$ cat config.mk
export PLATFORM = ihp-sg13g2
export DESIGN_NAME = cozy_muldiv
export DESIGN_NICKNAME = d
export VERILOG_FILES = /design/src/rtl/cozy_muldiv_pkg.sv /design/src/rtl/cozy_div_step.sv /design/src/rtl/cozy_muldiv.sv
export SDC_FILE = /design/constraint.sdc
export NUM_CORES = 1
export LEC_CHECK = 0
export BUFFER_PORTS_ARGS = -buffer_cell sg13g2_buf_2
export CAP_MARGIN = 25
export CORE_MARGIN = 18
export CORE_UTILIZATION = 40
export CTS_CLUSTER_SIZE = 5
export DETAILED_ROUTE_END_ITERATION = 16
export HOLD_SLACK_MARGIN = 0.03
export PLACE_DENSITY = 0.66
export SETUP_SLACK_MARGIN = 0.3
export SLEW_MARGIN = 30
export SYNTH_ARGS = -nofsm -noshare
export SYNTH_HDL_FRONTEND = slang
export SYNTH_SLANG_ARGS = --single-unit
$ cat constraint.sdc
create_clock -name clk -period 6.4 [get_ports clk]
set_input_delay 0.32 -clock clk [delete_from_list [all_inputs] [get_ports clk]]
set_output_delay 0.32 -clock clk [all_outputs]
set_load 0.01 [all_outputs]
$ cat src/rtl/cozy_muldiv_pkg.sv
// cozy_muldiv_pkg: op/state encodings and divide-by-zero constant for cozy_muldiv
package cozy_muldiv_pkg;
  typedef enum logic [1:0] {IDLE = 2'd0, RUN = 2'd1, FIN = 2'd2} state_t;
  localparam logic [1:0] COZY_MD_MUL = 2'b00;
  localparam logic [1:0] COZY_MD_MULH = 2'b01;
  localparam logic [1:0] COZY_MD_DIV = 2'b10;
  localparam logic [1:0] COZY_MD_MOD = 2'b11;
  localparam logic [15:0] COZY_MD_DIV0_Q = 16'hFFFF;
endpackage

$ cat src/rtl/cozy_div_step.sv
// cozy_div_step: one restoring-division step (shift in dividend bit, conditional subtract)
module cozy_div_step #(
  parameter int WIDTH = 16
) (
  input  logic [WIDTH-1:0] r,
  input  logic             din,
  input  logic [WIDTH-1:0] d,
  output logic [WIDTH-1:0] r_nxt,
  output logic             q
);
  logic [WIDTH:0] sh, diff;
  always_comb begin
    sh = {r, din};
    diff = sh - {1'b0, d};
    q = sh >= {1'b0, d};
    r_nxt = q ? diff[WIDTH-1:0] : sh[WIDTH-1:0];
  end
endmodule

$ cat src/rtl/cozy_muldiv.sv
// cozy_muldiv: iterative radix-2 unsigned mul/div; define COZY_MULDIV_EARLY_EXIT_EN to cut multiplies short
module cozy_muldiv
  import cozy_muldiv_pkg::*;
#(
  parameter int WIDTH = 16,
  parameter int CNT_W = 5
) (
  input  logic             clk,
  input  logic             rst,
  input  logic             start,
  input  logic [1:0]       op,
  input  logic [WIDTH-1:0] r1,
  input  logic [WIDTH-1:0] r2,
  output logic             busy,
  output logic             done,
  output logic [WIDTH-1:0] out,
  output logic             carry_out
);
  state_t state, state_nxt;
  logic [CNT_W-1:0] cnt;
  logic [1:0] opr;
  logic [WIDTH-1:0] a, b, rem, rem_nxt, res;
  logic [2*WIDTH-1:0] p, p_nxt;
  logic qbit, is_mul, dz, last;
  assign is_mul = ~opr[1];
  assign dz = op[1] && r2 == '0;
  assign p_nxt = p + (b[0] ? {{WIDTH{1'b0}}, a} << cnt : '0);
  // a doubles as dividend shifter and quotient accumulator during divide
  cozy_div_step #(.WIDTH(WIDTH)) u_step (
    .r(rem),
    .din(a[WIDTH-1]),
    .d(b),
    .r_nxt(rem_nxt),
    .q(qbit)
  );
`ifdef COZY_MULDIV_EARLY_EXIT_EN
  assign last = cnt == CNT_W'(WIDTH-1) || (is_mul && b[WIDTH-1:1] == '0);
`else
  assign last = cnt == CNT_W'(WIDTH-1);
`endif
  assign res = opr == COZY_MD_MUL ? p_nxt[WIDTH-1:0] :
               opr == COZY_MD_MULH ? p_nxt[2*WIDTH-1:WIDTH] :
               opr == COZY_MD_DIV ? {a[WIDTH-2:0], qbit} : rem_nxt;
  always_ff @(posedge clk or posedge rst)
    if (rst) state <= IDLE;
    else state <= state_nxt;
  always_comb begin
    state_nxt = state == IDLE ? (start ? (dz ? FIN : RUN) : IDLE) :
                state == RUN ? (last ? FIN : RUN) : IDLE;
  end
  always_comb begin
    busy = state == RUN;
    done = state == FIN;
  end
  always_ff @(posedge clk or posedge rst) begin
    if (rst) begin
      cnt <= '0;
      opr <= '0;
      a <= '0;
      b <= '0;
      p <= '0;
      rem <= '0;
      out <= '0;
      carry_out <= 1'b0;
    end else if (state == IDLE && start) begin
      cnt <= '0;
      opr <= op;
      a <= r1;
      b <= r2;
      p <= '0;
      rem <= '0;
      if (dz) begin
        out <= op == COZY_MD_DIV ? COZY_MD_DIV0_Q : r1;
        carry_out <= 1'b1;
      end
    end else if (state == RUN) begin
      cnt <= cnt + 1'b1;
      if (is_mul) begin
        p <= p_nxt;
        b <= b >> 1;
      end else begin
        rem <= rem_nxt;
        a <= {a[WIDTH-2:0], qbit};
      end
      if (last) begin
        out <= res;
        carry_out <= opr == COZY_MD_MUL && |p_nxt[2*WIDTH-1:WIDTH];
      end
    end
  end
endmodule

# Word-level counts from Yosys, hierarchy flattened
# Index checks and enable logic that the tools add are counted.
[totals]
regBits = 106
latch_bits = 0
ramBits = 0
mem_bits_ro = 0
inputBits = 37
out_inout_bits = 19
memories = 0
[classes]
n_addsub = 3
multipliers = 0
n_div = 0
magnitude_cmp = 1
n_eq_ne = 8
n_shift = 1
muxes = 33
bitwise = 0
n_reduce_logical = 13
[op_table]
columns = ["operator", "count"]
rows = [
  ["two-way mux 16 bit", 18],
  ["two-way mux 32 bit", 4],
  ["adder 32 bit", 1],
  ["<< shifter 16 x 5 -> 32 bit", 1],
  [">= comparator 17 x 16 -> 1 bit", 1],
  ["zero test 16 bit", 1],
  ["OR reduction 16 bit", 1],
  ["subtractor 16 bit", 1],
  ["two-way mux 2 bit", 5],
  ["two-way mux 5 bit", 2],
  ["== test 2 bit (second input constant)", 3],
  ["nonzero test 2 bit", 3],
  ["adder 5 x 1 -> 5 bit (second input constant)", 1],
  ["== test 5 x 4 -> 1 bit (second input constant)", 1],
  ["== test 2 x 1 -> 1 bit (second input constant)", 2],
  ["zero test 2 bit", 2],
  ["two-way mux 1 bit", 4],
  ["AND reduction 2 bit", 2],
  ["logical AND 1 bit", 3],
  ["AND reduction 3 bit", 1],
  ["!= test 2 x 1 -> 1 bit (second input constant)", 1],
  ["!= test 2 bit (second input constant)", 1],
]

# Logic depth before layout (Yosys ltp)
[logic_depth]
ltp_word = 8
mapped_depth = 21
mapped_depth_nobuf = 15

# Hierarchy
# A second synthesis with hierarchy kept.
[hier_totals]
hier_cells = 1247
area_unflattened_um2 = 17077.5
[by_module_without_submodules]
columns = ["mod", "n_inst", "cells_each", "area_each_um2"]
rows = [
  ["cozy_muldiv", 1, 1083, 15375.8],
  ["cozy_div_step", 1, 164, 1701.8],
]

# Worst setup path before layout
# OpenSTA, ideal clock, no wires.
[synth_timing]
path_type = "register to register"
from = "register cnt[0]"
to = "register out[14]"
setup_time_ps = 120
arrival_ps = 2568
t_required_ps = 6280
setup_slack_ps = 3712
stages_incl_launch_ff = 22
path_buffers = 6
synth_period_minus_slack_ps = 2688
cell_sequence = "dfrbpq_1 -> buf_16 -> buf_16 -> buf_16 -> nor2b_1 -> a22oi_1 -> a221oi_1 -> buf_4 -> a21o_1 -> nand4_1 -> nor4_2 -> a221oi_1 -> or3_1 -> buf_2 -> nand4_1 -> buf_4 -> a221oi_1 -> nor4_2 -> xnor2_1 -> xnor2_1 -> o21ai_1 -> nand2b_1"
[synth_between]
elab_chain_cells = 8
elab_cells_between_ends = 11
classes_between = "add/sub: 1; eq/ne: 1; shift: 1; mux: 6; reduce/logical: 2"
[synth_lines]
columns = ["item", "line", "text"]
rows = [
  ["from (decl)", "cozy_muldiv.sv:20", "logic [CNT_W-1:0] cnt;"],
  ["from (signal assigned)", "cozy_muldiv.sv:77", "cnt <= cnt + 1'b1;"],
  ["<< shifter 16 x 5 -> 32 bit", "cozy_muldiv.sv:27", "assign p_nxt = p + (b[0] ? {{WIDTH{1'b0}}, a} << cnt : '0);"],
  ["two-way mux 32 bit", "cozy_muldiv.sv:27", ""],
  ["adder 32 bit", "cozy_muldiv.sv:27", ""],
  ["two-way mux 16 bit", "cozy_muldiv.sv:42", "opr == COZY_MD_MULH ? p_nxt[2*WIDTH-1:WIDTH] :"],
  ["two-way mux 16 bit", "cozy_muldiv.sv:41", "assign res = opr == COZY_MD_MUL ? p_nxt[WIDTH-1:0] :"],
  ["two-way mux 16 bit", "cozy_muldiv.sv:85", "if (last) begin"],
  ["two-way mux 16 bit", "cozy_muldiv.sv:76", "end else if (state == RUN) begin"],
  ["two-way mux 16 bit", "cozy_muldiv.sv:65", "end else if (state == IDLE && start) begin"],
  ["to (signal assigned)", "cozy_muldiv.sv:73", "out <= op == COZY_MD_DIV ? COZY_MD_DIV0_Q : r1;"],
  ["to (signal assigned)", "cozy_muldiv.sv:86", "out <= res;"],
  ["to (decl)", "cozy_muldiv.sv:16", "output logic [WIDTH-1:0] out,"],
]
# Parallel ways exist; a longest one is shown, timed or not. The select of a mux whose other input is x is not followed.
# A chain may end at the register's enable or synchronous reset.

# Final worst setup path
[layout_timing]
from = "register cnt[0]"
to = "register carry_out"
[layout_between]
elab_chain_cells = 8
elab_cells_between_ends = 11
classes_between = "add/sub: 1; eq/ne: 1; shift: 1; mux: 4; reduce/logical: 4"
[layout_lines]
columns = ["item", "line", "text"]
rows = [
  ["<< shifter 16 x 5 -> 32 bit", "cozy_muldiv.sv:27", ""],
  ["two-way mux 32 bit", "cozy_muldiv.sv:27", ""],
  ["adder 32 bit", "cozy_muldiv.sv:27", ""],
  ["OR reduction 16 bit", "cozy_muldiv.sv:87", "carry_out <= opr == COZY_MD_MUL && |p_nxt[2*WIDTH-1:WIDTH];"],
  ["logical AND 1 bit", "cozy_muldiv.sv:87", ""],
  ["two-way mux 1 bit", "cozy_muldiv.sv:85", ""],
  ["two-way mux 1 bit", "cozy_muldiv.sv:76", ""],
  ["two-way mux 1 bit", "cozy_muldiv.sv:65", ""],
  ["to (signal assigned)", "cozy_muldiv.sv:87", ""],
  ["to (decl)", "cozy_muldiv.sv:17", "output logic carry_out"],
]
# Parallel ways exist; a longest one is shown, timed or not. The select of a mux whose other input is x is not followed.

==> run summary <==
RSZ-0062 raised after global routing = no
GRT Total Usage = 0.09403
DRT antenna net count = 0
Kind of critical path = reg -> reg
IO Pins = 56
Synth area leaders = dfrbpq_1 (28%), o21ai_1 (7.9%), nand2_1 (6.3%)
Mux cell area share after synthesis = 0.07997
FMAX = 235.9 MHz
Drt pass-1 iters = 5
# setup viols final = 0
Finished Layout Cells = 1483
Global-route wire length before repair = 68970 um
Slew @ Worst Pin = 0.5380 ns
Hold WC Path Type = in -> reg
Syn nets = 1463
Worst-path maximum fanout = 8
Post-Synthesis Cells = 1426
Die X = 251.7 um
Post-Syn Area = 0.01861 mm2
Hold-fix buffers, CTS = 0
Vias in the first global route = 10060
Status = complete, but fails checks
Placed cells = 1460
Final nets = 1516
Clock tree root buffer cell = buf_8
Critical path arrival = 4.43 ns
CTS tree = built
Die outline height = 251.7 um
Tap Count = 0
Most frequent cell after synthesis = o21ai_1
DR vias/cell = 7.082
Inserted Clock Buffers = 17
Final Hold Vio Count = 0
Number of fill cells = 2871
Post-CTS setup buffers = 0
Yosys top cell area share = 0.2791
XOR/XNOR share of the synthesized area = 0.06398
CTS clk-pin slew, worst paths = 0.03 ns
Period minus WS final = 4.239 ns
Fraction of layout cells with a size suffix above 1 = 0.05866
Peak VDD IR = 0.006672 V
Rows = 56
Clock sink count = 106
Max_slew headroom = 0.7854
Final Wtd Congestion = 0.5260
Initial DRC count = 816
Failing checks = fanout limit
Sequential cell area fraction in the yosys report = 0.2791
Footprint of the multi-input gates = 0.01159 mm2
Post-synthesis simple-gate area fraction = 0.2789
Final Instance Area = 0.01938 mm2
Area leader, netlist = dfrbpq_1
YS warnings = 1
Drt total wl = 45460 um
Synth top cells by count = o21ai_1 (163), nand2_1 (161), nor2_1 (119)
Residual DRC count = 0
DRT Metal2 WL = 21220 um
CP endpoint kind = flop
Core area = 0.04552 mm2
Top_reg_cell synth = dfrbpq_1
Period utilization = 0.6623
Count of pins over their slew limit = 0
Clk Latency, worst-skew pair = 0.31 ns
Dpl hpwl = 36710 um
P&R area growth vs syn = 4.135%
Initial antenna violation count = 0
Initial core utilization = 0.4088
Setup TNS = 0 ns
CTS max path bufs = 2
Buffers on Ports = 55
Routed len/inst = 30.65 um
Metal3 wire len = 21410 um
Crit path required time = 6.59 ns
Largest net degree at the start of global routing = 17
Register area = 0.005193 mm2
Post-DP Area = 0.01859 mm2
Max Cap Viol = 0
Main combinational cell family by area after synthesis = simple AND/OR/NAND/NOR gates
Diode count = 0
Leak = 1.716 uW
Cell Pwr Density = 244.2 mW/mm2
Routed wl Metal4 = 2753 um
Skew final = 0.01795 ns
GR Overflow Total = 0
Power, Total = 4732 uW
Setup crit start kind = flop
Yosys reg bits = 106
Post-synthesis compound-gate area fraction = 0.1999
Post-Syn Area per Cell = 13.05 um2
Routed via count = 10500
Max-fanout violation count = 1
Post-CTS Resized = 0
H-tree levels = 4
Synth cell types = 37
Die area = 0.06334 mm2
cell usage in the layout (no fill, tap or decap), drive strengths merged, types with 22 or more instances in the layout:
master / count
a221oi: 39
nand2b: 33
nor3: 35
a21o: 25
xor2: 24
nand3: 46
buf: 195
o21ai: 163
nor2b: 41
a21oi: 89
xnor2: 58
mux2: 40
dfrbpq: 106
a22oi: 50
and2: 50
inv: 82
nor2: 120
nand2: 161
nor4: 22
critical path, cell delays in order (launching register included):
cell	delay (ns)
dfrbpq_1	0.20
buf_1	0.23
buf_1	0.22
buf_1	0.21
buf_1	0.19
buf_1	0.28
mux4_1	0.24
nor3_1	0.04
a221oi_1	0.23
buf_1	0.24
a21o_1	0.15
nand4_1	0.20
nor4_2	0.18
a21oi_1	0.15
or3_1	0.23
nand4_1	0.08
nand3_1	0.24
a21oi_1	0.16
xor2_1	0.27
nand2b_1	0.10
nor4_1	0.18
a21oi_1	0.10
logic make-up (layout without fill, tap and decap cells):
family                    count (synthesis)  count (layout)
xor gates and xnor gates                 82              82
DFF                                     106             106
buffers and inverters                   220             277
and+or+nand+nor                         592             592
AOI/OAI and AO/OA                       366             366
muxes                                    60              60
per-stage QoR:
step | hold WS, ns | setup slack [ns] | util
floorplan | 0.2722 | 3.712 | -
global placement | 0.2818 | 2.453 | 0.4085
detailed placement | 0.2831 | 2.262 | 0.4085
CTS | 0.1503 | 2.264 | 0.4257
global route | 0.1338 | 1.926 | 0.4257
finish | 0.1869 | 2.161 | 0.4257
layout make-up:
| class | instances | area share |
|---|---|---|
| Multi-Input combinational cell | 1100 | 0.5981 |
| Clock inverter | 6 | 0.001686 |
| Inverter | 76 | 0.02172 |
| Sequential cell | 106 | 0.2680 |
| Timing Repair Buffer | 178 | 0.07182 |
| Clock buffer | 17 | 0.03867 |
per-layer routing:
metal   share of wire  GRT usage  vias to the layer above
Metal5         0.0016          0                        -
Metal4          0.061   0.002673                       12
Metal3           0.47     0.1601                      406
Metal2           0.47     0.2191                     4958
Metal1              -          -                     5126
sequential cells by signal, indices dropped and copies added (netlist names):
register,flops
a,16
b,16
carry_out,1
cnt,5
opr,2
out,16
p,32
rem,16
state,2
where the power goes:
group | internal, uW | switching (uW) | total [uW]
sequential | 1270 | 219 | 1490
combinational | 1040 | 1610 | 2660
clock | 377 | 203 | 582
final timing paths:
check,from,end,slack (ns),cells past startpoint
min reg2reg,p[31],p[31],0.30,2
min,r1[11],a[11],0.19,3
max in group asynchronous,rst,p[16],5.17,5
max reg2reg,cnt[0],carry_out,2.16,21
max,cnt[0],carry_out,2.16,21
min in group asynchronous,rst,a[5],0.37,2
No activity file was read; power rests on OpenSTA's default activity.
